==> config.mk <==
export PLATFORM = asap7
export DESIGN_NAME = ttl201_access_arbiter
export DESIGN_NICKNAME = d
export VERILOG_FILES = /design/src/rtl/ttl201_access_arbiter.sv
export SDC_FILE = /design/constraint.sdc
export NUM_CORES = 1
export LEC_CHECK = 0
export BUFFER_PORTS_ARGS = -buffer_cell BUFx2_ASAP7_75t_R
export CAP_MARGIN = 20
export CORE_MARGIN = 0.5
export CORE_UTILIZATION = 40
export CORNER = TC
export DETAILED_ROUTE_END_ITERATION = 6
export GPL_ROUTABILITY_DRIVEN = 0
export PLACE_DENSITY = 0.69
export SLEW_MARGIN = 20
export SYNTH_ARGS = -nofsm -noshare
export SYNTH_HDL_FRONTEND = slang
export SYNTH_SLANG_ARGS = --single-unit
export TNS_END_PERCENT = 30
==> constraint.sdc <==
# times in ps, capacitances in fF
create_clock -name clk -period 220 [get_ports clk]
set_input_delay 44 -clock clk [delete_from_list [all_inputs] [get_ports clk]]
set_output_delay 44 -clock clk [all_outputs]
set_load 0.5 [all_outputs]
==> src/rtl/ttl201_access_arbiter.sv <==
// rtl/ttl201_access_arbiter.sv - two-port round-robin request/ack front end for a 74x201-style RAM
// Optional power-up clear sweep of the whole RAM: define TTL201_INIT_CLEAR_EN
module ttl201_access_arbiter #(
    parameter int ADDR_WIDTH = 8,
    parameter int DATA_WIDTH = 1
) (
    input  logic                  clk,
    input  logic                  rst_n,
    input  logic                  req0_i,
    input  logic                  req1_i,
    input  logic                  we0_i,
    input  logic                  we1_i,
    input  logic [ADDR_WIDTH-1:0] addr0_i,
    input  logic [ADDR_WIDTH-1:0] addr1_i,
    input  logic [DATA_WIDTH-1:0] wdata0_i,
    input  logic [DATA_WIDTH-1:0] wdata1_i,
    output logic                  ack0_o,
    output logic                  ack1_o,
    output logic [DATA_WIDTH-1:0] rdata0_o,
    output logic [DATA_WIDTH-1:0] rdata1_o,
    output logic                  busy_o,
    output logic                  ram_s_n_o,
    output logic                  ram_r_w_o,
    output logic [ADDR_WIDTH-1:0] ram_a_o,
    output logic [DATA_WIDTH-1:0] ram_d_o,
    input  logic [DATA_WIDTH-1:0] ram_q_n_i
);

    typedef enum logic [1:0] {ST_IDLE, ST_ISSUE, ST_DONE, ST_CLEAR} state_t;

`ifdef TTL201_INIT_CLEAR_EN
    localparam state_t RST_STATE = ST_CLEAR;
    localparam logic   RST_BUSY  = 1'b1;
    logic [ADDR_WIDTH:0] clr_cnt_q, clr_cnt_d;
`else
    localparam state_t RST_STATE = ST_IDLE;
    localparam logic   RST_BUSY  = 1'b0;
`endif

    state_t                state_q, state_d;
    logic                  prio_q, prio_d;   // 1: requester 1 wins a tie
    logic                  gnt_q, gnt_d;
    logic                  rd_q, rd_d;
    logic                  s_n_q, s_n_d;
    logic                  rw_q, rw_d;
    logic [ADDR_WIDTH-1:0] a_q, a_d;
    logic [DATA_WIDTH-1:0] d_q, d_d;
    logic                  ack0_q, ack0_d;
    logic                  ack1_q, ack1_d;
    logic [DATA_WIDTH-1:0] rdata0_q, rdata0_d;
    logic [DATA_WIDTH-1:0] rdata1_q, rdata1_d;
    logic                  busy_q, busy_d;

    logic                  elig0, elig1, pick, pick_we;
    logic [ADDR_WIDTH-1:0] pick_addr;
    logic [DATA_WIDTH-1:0] pick_wdata;

    // A requester whose ack is showing is skipped so its trailing req is not re-granted.
    assign elig0      = req0_i & ~ack0_q;
    assign elig1      = req1_i & ~ack1_q;
    assign pick       = (elig0 & elig1) ? prio_q : elig1;
    assign pick_we    = pick ? we1_i : we0_i;
    assign pick_addr  = pick ? addr1_i : addr0_i;
    assign pick_wdata = pick ? wdata1_i : wdata0_i;

    always_comb begin
        state_d  = state_q;
        prio_d   = prio_q;
        gnt_d    = gnt_q;
        rd_d     = rd_q;
        s_n_d    = s_n_q;
        rw_d     = rw_q;
        a_d      = a_q;
        d_d      = d_q;
        ack0_d   = 1'b0;
        ack1_d   = 1'b0;
        rdata0_d = rdata0_q;
        rdata1_d = rdata1_q;
        busy_d   = busy_q;
`ifdef TTL201_INIT_CLEAR_EN
        clr_cnt_d = clr_cnt_q;
`endif
        case (state_q)
            ST_IDLE: begin
                if (elig0 | elig1) begin
                    gnt_d   = pick;
                    prio_d  = ~pick;
                    rd_d    = ~pick_we;
                    s_n_d   = 1'b0;
                    rw_d    = ~pick_we;
                    a_d     = pick_addr;
                    d_d     = pick_we ? pick_wdata : '0;
                    busy_d  = 1'b1;
                    state_d = ST_ISSUE;
                end
            end
            ST_ISSUE: begin
                s_n_d   = 1'b1;
                rw_d    = 1'b1;
                state_d = ST_DONE;
            end
            ST_DONE: begin
                if (gnt_q) begin
                    ack1_d = 1'b1;
                    if (rd_q) rdata1_d = ~ram_q_n_i;
                end else begin
                    ack0_d = 1'b1;
                    if (rd_q) rdata0_d = ~ram_q_n_i;
                end
                busy_d  = 1'b0;
                state_d = ST_IDLE;
            end
            default: begin
`ifdef TTL201_INIT_CLEAR_EN
                if (!clr_cnt_q[ADDR_WIDTH]) begin
                    s_n_d     = 1'b0;
                    rw_d      = 1'b0;
                    a_d       = clr_cnt_q[ADDR_WIDTH-1:0];
                    d_d       = '0;
                    clr_cnt_d = clr_cnt_q + (ADDR_WIDTH+1)'(1);
                end else begin
                    s_n_d   = 1'b1;
                    rw_d    = 1'b1;
                    a_d     = '0;
                    busy_d  = 1'b0;
                    state_d = ST_IDLE;
                end
`else
                state_d = ST_IDLE;
`endif
            end
        endcase
    end

    always_ff @(posedge clk or negedge rst_n) begin
        if (!rst_n) begin
            state_q  <= RST_STATE;
            prio_q   <= 1'b0;
            gnt_q    <= 1'b0;
            rd_q     <= 1'b0;
            s_n_q    <= 1'b1;
            rw_q     <= 1'b1;
            a_q      <= '0;
            d_q      <= '0;
            ack0_q   <= 1'b0;
            ack1_q   <= 1'b0;
            rdata0_q <= '0;
            rdata1_q <= '0;
            busy_q   <= RST_BUSY;
`ifdef TTL201_INIT_CLEAR_EN
            clr_cnt_q <= '0;
`endif
        end else begin
            state_q  <= state_d;
            prio_q   <= prio_d;
            gnt_q    <= gnt_d;
            rd_q     <= rd_d;
            s_n_q    <= s_n_d;
            rw_q     <= rw_d;
            a_q      <= a_d;
            d_q      <= d_d;
            ack0_q   <= ack0_d;
            ack1_q   <= ack1_d;
            rdata0_q <= rdata0_d;
            rdata1_q <= rdata1_d;
            busy_q   <= busy_d;
`ifdef TTL201_INIT_CLEAR_EN
            clr_cnt_q <= clr_cnt_d;
`endif
        end
    end

    assign ack0_o    = ack0_q;
    assign ack1_o    = ack1_q;
    assign rdata0_o  = rdata0_q;
    assign rdata1_o  = rdata1_q;
    assign busy_o    = busy_q;
    assign ram_s_n_o = s_n_q;
    assign ram_r_w_o = rw_q;
    assign ram_a_o   = a_q;
    assign ram_d_o   = d_q;

endmodule

==> results of run 1 <==
sequential cells by signal, indices dropped and copies added, names as in the netlist:
signal	cells
prio_q	1
ram_r_w_o	1
rdata1_o	1
state_q	2
gnt_q	1
ack0_o	1
ram_s_n_o	1
ram_a_o	8
rdata0_o	1
ram_d_o	1
rd_q	1
busy_o	1
ack1_o	1
cells by family (layout without fill, tap and decap cells):
kind of cell,Yosys count,count (layout),share of synthesized area
flops,21,21,0.535
compound gates,23,23,0.202
buf+inv,27,77,0.0922
other cells,1,21,0.00294
simple gates,27,27,0.168
worst max-delay path, cell delays in order (launching register included):
cell and delay (ps):
DFFASRHQNx1 72, AO22x2 32, AND3x4 32, BUFx6f 20
AND3x1 24, AO221x2 22
repair_timing:
action | in CTS | in global routing
setup buffers | 1 | 0
pin swaps | 0 | 13
setup endpoints to repair | 8 | 10
gates resized for setup | 2 | 4
worst paths after layout:
kind	end	slack, ps	startpoint	cells after the start
max	ram_a_o[6]	1	ack1_o	5
min	state_q[1]	2	rst_n	1
max reg2reg	ram_a_o[6]	1	ack1_o	5
min reg2reg	rdata0_o	68	rdata0_o	3
max in group asynchronous	ram_r_w_o	167	rst_n	1
min in group clk	ram_a_o[2]	15	addr0_i[2]	2
cells in the final DEF, fill, tap and decap left out, drive strengths merged, types with 2 or more instances in the layout:
cell type	netlist	layout
INV	24	24
AND2	4	4
AND3	13	13
AOI21	2	2
OA211	2	2
AO21	4	4
AO22	2	2
DFFASRHQN	21	21
BUF	3	53
TIEHI	1	21
NOR2	2	2
AO221	8	8
NAND2	5	5
OA21	4	4
layer usage:
layer | vias up | track usage | share of wire
M1 | 450 | - | -
M2 | 642 | 0.148 | 0.34
M7 | - | 0 | 0
M5 | 0 | 0.0395 | 0.065
M4 | 35 | 0.0202 | 0.055
M3 | 74 | 0.174 | 0.54
M6 | 0 | 0 | 0
cell type report:
| type | instances | area, sq um |
|---|---|---|
| multi-input combinational | 50 | 5.60 |
| sequential | 21 | 7.96 |
| timing repair buffer | 49 | 3.85 |
| tap | 44 | 1.28 |
| inverter | 24 | 1.09 |
| fill | 223 | 14.9 |
| clock buffer | 4 | 0.292 |
| tie | 21 | 0.919 |
stage by stage:
step           hold slack (ps)  setup slack (ps)
6_report                  1.89              1.28
5_1_grt                   2.05             -4.76
4_1_cts                   2.92             0.982
3_5_place_dp              61.1             -4.59
3_3_place_gp              60.6              1.26
2_1_floorplan             17.3              1.05
power breakdown:
group / internal [mW] / switching [mW]
logic: 0.160 / 0.133
clock network: 0.0186 / 0.0336
registers: 0.184 / 0.0232
==> impl_metrics.env, run 1 <==
export IMPL_maxSlewViolCount=0
export IMPL_synth_area_sq_um=14.9
export IMPL_fin_setup_tns_ps=0
export IMPL_grt_setup_unrepaired="yes"
export IMPL_min_period_over_period=0.994
export IMPL_die_y_microns=7.10
export IMPL_dieArea_sq_um=50.4
export IMPL_synth_cells=99
export IMPL_rows=22
export IMPL_clkTransAtPathRegs_ps=35
export IMPL_netlist_area_leader_share=0.535
export IMPL_max_freq_ghz=4.57
export IMPL_drc_errors=0
export IMPL_yosysSeqAreaShare=0.535
export IMPL_grt_total_usage=0.0784
export IMPL_cts_sinks=21
export IMPL_p_leak_nw=13.5
export IMPL_drt_wl_total_microns=293
export IMPL_portBuffers=40
export IMPL_ant_nets=0
export IMPL_arrival_ps=250
export IMPL_dr_pass1_iters=2
export IMPL_die_x_microns=7.10
export IMPL_drive_gt1_frac=0.450
export IMPL_core_area_sq_um=35.9
export IMPL_grt_max_degree=22
export IMPL_critPathKind="reg -> reg"
export IMPL_htree_levels=1
export IMPL_drt_iter0_drc=10
export IMPL_grt_pass1_vias=1193
export IMPL_num_io_pins=41
export IMPL_setup_viol=0
export IMPL_cp_required_ps=251
export IMPL_ys_async_sr_fraction=1.00
export IMPL_gr_total_overflow=0
export IMPL_dr_total_vias=1201
export IMPL_min_period_ps=219
export IMPL_ys_warn_count=1
export IMPL_clock_latency_ps=47
export IMPL_slew_headroom=0.716
export IMPL_route_m4_wl_microns=16
export IMPL_ys_top_cells_by_area="DFFASRHQNx1 54%, AND3x1 7.1%, INVx1 6.8%"
export IMPL_yosysMostFrequentCell="INVx1"
export IMPL_worstSetupEndpointType="register"
export IMPL_wl_per_cell_microns=1.38
export IMPL_finalInstanceArea_sq_um=21.0
export IMPL_syn_area_per_cell_sq_um=0.150
export IMPL_routed_via_density=5.64
export IMPL_yosys_area_top_type="DFFASRHQNx1"
export IMPL_placed_cells=208
export IMPL_drv_cap=0
export IMPL_syn_to_final_growth_pct=41.2
export IMPL_antenna_cells=0
export IMPL_start_util=0.414
export IMPL_grt_pass1_wl_microns=486
export IMPL_cts_hold_buffers=0
export IMPL_wl_m3_microns=158
export IMPL_hold_viol=0
export IMPL_fin_nets=195
export IMPL_tightest_slew_ps=91.0
export IMPL_power_density_nw_per_um2=26300
export IMPL_fin_cells=213
export IMPL_cp_max_fo=6
export IMPL_cts_buffers_inserted=3
export IMPL_cts_path_max_buffers=2
export IMPL_synth_commonest_cells="23 x INVx1, 21 x DFFASRHQNx1, 12 x AND3x1, 6 x AO221x2, 5 x NAND2x1"
export IMPL_wl_m2_microns=99
export IMPL_hold_path_class="in -> async"
export IMPL_synth_ff_type="DFFASRHQNx1"
export IMPL_finalPower_mw=0.553
export IMPL_hpwl_microns=239
export IMPL_ys_ff_latch=21
export IMPL_fin_util=0.584
export IMPL_crit_path_start_kind="register"
export IMPL_clockRootBuffer="BUFx2"
export IMPL_fin_worst_skew_ps=3.91
export IMPL_ir_drop_v=0.00671
export IMPL_place_area_sq_um=20.4
export IMPL_ys_types=25
export IMPL_tritoncts="built"
export IMPL_status="complete, no violations"
Power figures use the tool's default switching activity.
==> run 2: changes to the inputs <==
--- a/config.mk
+++ b/config.mk
@@ -12,6 +12,7 @@
 export CORNER = TC
 export DETAILED_ROUTE_END_ITERATION = 6
 export GPL_ROUTABILITY_DRIVEN = 0
+export MAX_ROUTING_LAYER = M5
 export PLACE_DENSITY = 0.69
 export SLEW_MARGIN = 20
 export SYNTH_ARGS = -nofsm -noshare
==> impl_metrics.env, run 2 (synthesis gave the netlist of run 1 again) <==
export IMPL_gr_total_overflow=0
export IMPL_cts_hold_buffers=0
export IMPL_power_density_nw_per_um2=26400
export IMPL_startpoint="ack1_o"
export IMPL_start_util=0.414
export IMPL_drt_iter0_drc=15
export IMPL_drv_cap=0
export IMPL_syn_to_final_growth_pct=41.8
export IMPL_min_period_over_period=1.00
export IMPL_maxSlewViolCount=0
export IMPL_status="complete, but fails checks"
export IMPL_hold_path_class="in -> async"
export IMPL_p_leak_nw=13.6
export IMPL_dr_pass1_iters=3
export IMPL_fin_cells=214
export IMPL_fin_worst_skew_ps=4.12
export IMPL_tritoncts="built"
export IMPL_clock_latency_ps=47
export IMPL_slew_headroom=0.709
export IMPL_wl_per_cell_microns=1.36
export IMPL_dieArea_sq_um=50.4
export IMPL_placed_cells=208
export IMPL_dr_total_vias=1193
export IMPL_drive_gt1_frac=0.453
export IMPL_grt_max_degree=22
export IMPL_rows=22
export IMPL_min_period_ps=220
export IMPL_ant_nets=0
export IMPL_arrival_ps=251
export IMPL_fin_nets=196
export IMPL_largest_reg_flops=8
export IMPL_grt_setup_unrepaired="yes"
export IMPL_hpwl_microns=238
export IMPL_grt_total_usage=0.102
export IMPL_clkTransAtPathRegs_ps=35
export IMPL_cts_path_max_buffers=2
export IMPL_setup_viol=2
export IMPL_cts_sinks=21
export IMPL_violations="negative setup slack"
export IMPL_final_cell_mix="42 x BUFx2, 21 x INVx1, 21 x DFFASRHQNx1, 21 x TIEHIx1, 12 x AND3x1"
export IMPL_final_common_cell="BUFx2"
export IMPL_drt_wl_total_microns=290
export IMPL_antenna_cells=0
export IMPL_ir_drop_v=0.00675
export IMPL_clockRootBuffer="BUFx2"
export IMPL_max_freq_ghz=4.54
export IMPL_routed_via_density=5.57
export IMPL_hold_slack_ps=1.91
export IMPL_critPathKind="reg -> reg"
export IMPL_htree_levels=1
export IMPL_die_y_microns=7.10
export IMPL_r2r_start="ack1_o"
export IMPL_die_x_microns=7.10
export IMPL_cp_required_ps=250
export IMPL_num_io_pins=41
export IMPL_cp_max_fo=6
export IMPL_tightest_slew_ps=93.0
export IMPL_drc_errors=0
export IMPL_worstSetupEndpointType="register"
export IMPL_cts_buffers_inserted=3
export IMPL_grt_pass1_wl_microns=483
export IMPL_core_area_sq_um=35.9
export IMPL_fin_ws_ps=-0.260
export IMPL_portBuffers=40
export IMPL_crit_path_start_kind="register"
export IMPL_grt_pass1_vias=1175
export IMPL_hold_viol=0
[run 2: what timing repair did]
item                       4_1_cts  5_1_grt
setup buffers                    1        1
gates cloned                     0        0
resized for setup                2        4
pin swaps                        0       15
setup endpoints to repair        8       10
[run 2: worst max-delay path, stage by stage, from the launching register on]
cell         delay (ps)
DFFASRHQNx1          72
AO22x2               33
AND3x4               32
BUFx6f               20
AND3x1               24
AO221x2              22
[run 2: worst paths after layout]
| kind | end | slack [ps] | cells past startpoint |
|---|---|---|---|
| max | ram_a_o[6] | -0.3 | 5 |
| min | state_q[1] | 2 | 1 |
| max reg2reg | ram_a_o[6] | -0.3 | 5 |
| min reg2reg | busy_o | 67 | 2 |
| max in group asynchronous | ram_r_w_o | 165 | 1 |
| min in group clk | ram_a_o[3] | 15 | 2 |
[run 2: final cells by class]
class | count | area (sq um)
flip-flops and latches | 21 | 7.96
repair buffers | 50 | 3.94
inverters | 24 | 1.09
tie cells | 21 | 0.919
fillers | 225 | 14.8
multi-input cells | 50 | 5.60
well taps | 44 | 1.28
clock buffers | 4 | 0.292
[run 2: report_power, final]
part	switching [mW]	total (mW)	leakage, nW	internal (mW)
Clock	0.0333	0.0519	0.273	0.0186
Sequential	0.0233	0.208	3.64	0.184
Combinational	0.133	0.297	9.68	0.164
[run 2: layer usage]
| layer | wire (microns) | global-route usage |
|---|---|---|
| M6 | 0 | - |
| M7 | 0 | - |
| M4 | 16 | 0.0202 |
| M3 | 150 | 0.165 |
| M2 | 99 | 0.150 |
| M5 | 24 | 0.0484 |
[run 2: metrics by stage]
stage,power [mW],utilization,setup TNS [ps],setup slack [ps],cell area [sq um]
after floorplan,0.404,-,0,1.05,15.7
after CTS,0.554,0.583,0,0.816,20.9
after global placement,0.489,0.568,0,1.23,20.4
after detailed placement,0.493,0.568,-24.4,-4.71,20.4
after global routing,0.580,0.587,-31.6,-4.79,21.1
final,0.556,0.587,-0.284,-0.260,21.1
==> run 3: changes to the inputs <==
--- a/config.mk
+++ b/config.mk
@@ -8,14 +8,12 @@
 export BUFFER_PORTS_ARGS = -buffer_cell BUFx2_ASAP7_75t_R
 export CAP_MARGIN = 20
 export CORE_MARGIN = 0.5
-export CORE_UTILIZATION = 40
+export CORE_UTILIZATION = 45
 export CORNER = TC
 export DETAILED_ROUTE_END_ITERATION = 6
 export GPL_ROUTABILITY_DRIVEN = 0
 export MAX_ROUTING_LAYER = M5
-export PLACE_DENSITY = 0.69
-export SLEW_MARGIN = 20
+export PLACE_DENSITY = 0.76
 export SYNTH_ARGS = -nofsm -noshare
 export SYNTH_HDL_FRONTEND = slang
 export SYNTH_SLANG_ARGS = --single-unit
-export TNS_END_PERCENT = 30
==> impl_metrics.env, run 3 (synthesis gave the netlist of run 1 again) <==
export IMPL_status="complete, but fails checks"
export IMPL_violations="negative setup slack"
export IMPL_drt_iter0_drc=18
export IMPL_drive_gt1_frac=0.444
export IMPL_syn_to_final_growth_pct=40.9
export IMPL_grt_max_degree=22
export IMPL_final_common_cell="BUFx2"
export IMPL_hold_path_class="in -> reg"
export IMPL_cp_required_ps=251
export IMPL_dr_pass1_iters=2
export IMPL_cp_max_fo=8
export IMPL_hpwl_microns=225
export IMPL_min_period_ps=222
export IMPL_largest_reg_flops=8
export IMPL_maxSlewViolCount=0
export IMPL_grt_total_usage=0.108
export IMPL_die_y_microns=6.75
export IMPL_fin_nets=195
export IMPL_clockRootBuffer="BUFx2"
export IMPL_slew_headroom=0.691
export IMPL_hold_slack_ps=13.4
export IMPL_finalInstanceArea_sq_um=21.0
export IMPL_max_freq_ghz=4.50
export IMPL_antenna_cells=0
export IMPL_start_util=0.463
export IMPL_arrival_ps=254
export IMPL_hold_viol=0
export IMPL_power_density_nw_per_um2=26800
export IMPL_setup_viol=7
export IMPL_wl_per_cell_microns=1.34
export IMPL_place_area_sq_um=20.3
export IMPL_clkTransAtPathRegs_ps=38
export IMPL_dpl_worst_slack_ps=-1.04
export IMPL_cts_sinks=21
export IMPL_tightest_slew_ps=98.8
export IMPL_min_period_over_period=1.01
export IMPL_p_leak_nw=13.4
export IMPL_ir_drop_v=0.0140
export IMPL_highest_layer="M5"
export IMPL_routed_via_density=5.71
export IMPL_max_stage_delay_ps=75
export IMPL_crit_family="flip-flops"
export IMPL_grt_pass1_vias=1118
export IMPL_gr_total_overflow=0
export IMPL_num_io_pins=41
export IMPL_clock_latency_ps=48
export IMPL_fin_util=0.652
export IMPL_htree_levels=1
export IMPL_crit_chain="AO22x2, AND3x4, BUFx6f, AND3x1, AO221x2"
export IMPL_ant_nets=0
export IMPL_fin_ws_ps=-2.23
export IMPL_crit_path_start_kind="register"
export IMPL_route_m4_wl_microns=17
export IMPL_drv_cap=0
export IMPL_cts_path_max_buffers=2
export IMPL_tritoncts="built"
export IMPL_fin_worst_skew_ps=5.24
export IMPL_dr_total_vias=1205
export IMPL_slowest_stage="DFFASRHQNx1"
export IMPL_path_buf_inv=1
export IMPL_grt_setup_unrepaired="yes"
export IMPL_worstSetupEndpointType="register"
export IMPL_dieArea_sq_um=45.5
export IMPL_core_area_sq_um=32.1
export IMPL_critPathKind="reg -> reg"
export IMPL_final_cell_mix="44 x BUFx2, 22 x INVx1, 21 x DFFASRHQNx1, 21 x TIEHIx1, 12 x AND3x1"
export IMPL_wl_m3_microns=141
export IMPL_grt_pass1_wl_microns=456
export IMPL_die_x_microns=6.75
export IMPL_drt_wl_total_microns=282
export IMPL_rows=21
export IMPL_portBuffers=40
export IMPL_drc_errors=0
export IMPL_cts_buffers_inserted=3
export IMPL_wl_m2_microns=100
run 3: cell types whose count changed in the layout (fill, tap and decap cells not counted), sizes merged:
cell / previous run / this run
BUF: 54 / 53
run 3: power breakdown:
group | total, mW | switching [mW] | leakage (nW) | internal (mW)
Sequential | 0.208 | 0.0242 | 3.64 | 0.184
Clock | 0.0686 | 0.0354 | 0.512 | 0.0331
Combinational | 0.285 | 0.130 | 9.20 | 0.155
Total | 0.562 | 0.189 | 13.4 | 0.373
run 3: through the flow:
stage               TNS (ps)  power (mW)  instances
floorplan                  0       0.404        119
global placement           0       0.487        205
detailed placement     -1.04       0.491        205
CTS                    -7.84       0.560        209
global route           -56.3       0.582        211
finish                 -8.08       0.562        211
run 3: worst paths after layout:
kind | end | slack [ps] | from | depth (start not counted)
max in group asynchronous | ram_r_w_o | 148 | rst_n | 2
worst max-delay path | ram_a_o[1] | -2 | ack1_o | 5
worst min register to register | ram_d_o | 68 | ram_d_o | 2
worst min-delay path | ram_a_o[3] | 13 | addr0_i[3] | 2
min in group asynchronous | rdata1_o | 15 | rst_n | 2
worst max register to register | ram_a_o[1] | -2 | ack1_o | 5
run 3: worst register-to-register path, stage by stage, from the launching register on:
cell and delay [ps]:
DFFASRHQNx1 75, AO22x2 31, AND3x4 32, BUFx6f 21, AND3x1 25, AO221x2 22
run 3: area by class of cell:
class | instances | area, sq um
fillers | 185 | 11.2
multi-input cells | 50 | 5.60
tie cells | 21 | 0.919
repair buffers | 49 | 3.75
inverters | 24 | 1.08
clock buffers | 4 | 0.423
flip-flops and latches | 21 | 7.96
well taps | 42 | 1.22
run 3: repair_timing:
| item | CTS | global route |
|---|---|---|
| pin swaps | 0 | 3 |
| setup buffers | 0 | 1 |
| hold buffers | 0 | 1 |
| endpoints found under the hold margin | 0 | 1 |
| setup endpoints to repair | 8 | 10 |
| gates resized for setup | 1 | 1 |
run 3: metal layers:
| metal | GRT usage | up-vias |
|---|---|---|
| M7 | - | - |
| M6 | - | 0 |
| M5 | 0.0475 | 0 |
| M4 | 0.0145 | 35 |
| M3 | 0.165 | 87 |
| M2 | 0.184 | 633 |
| M1 | - | 450 |
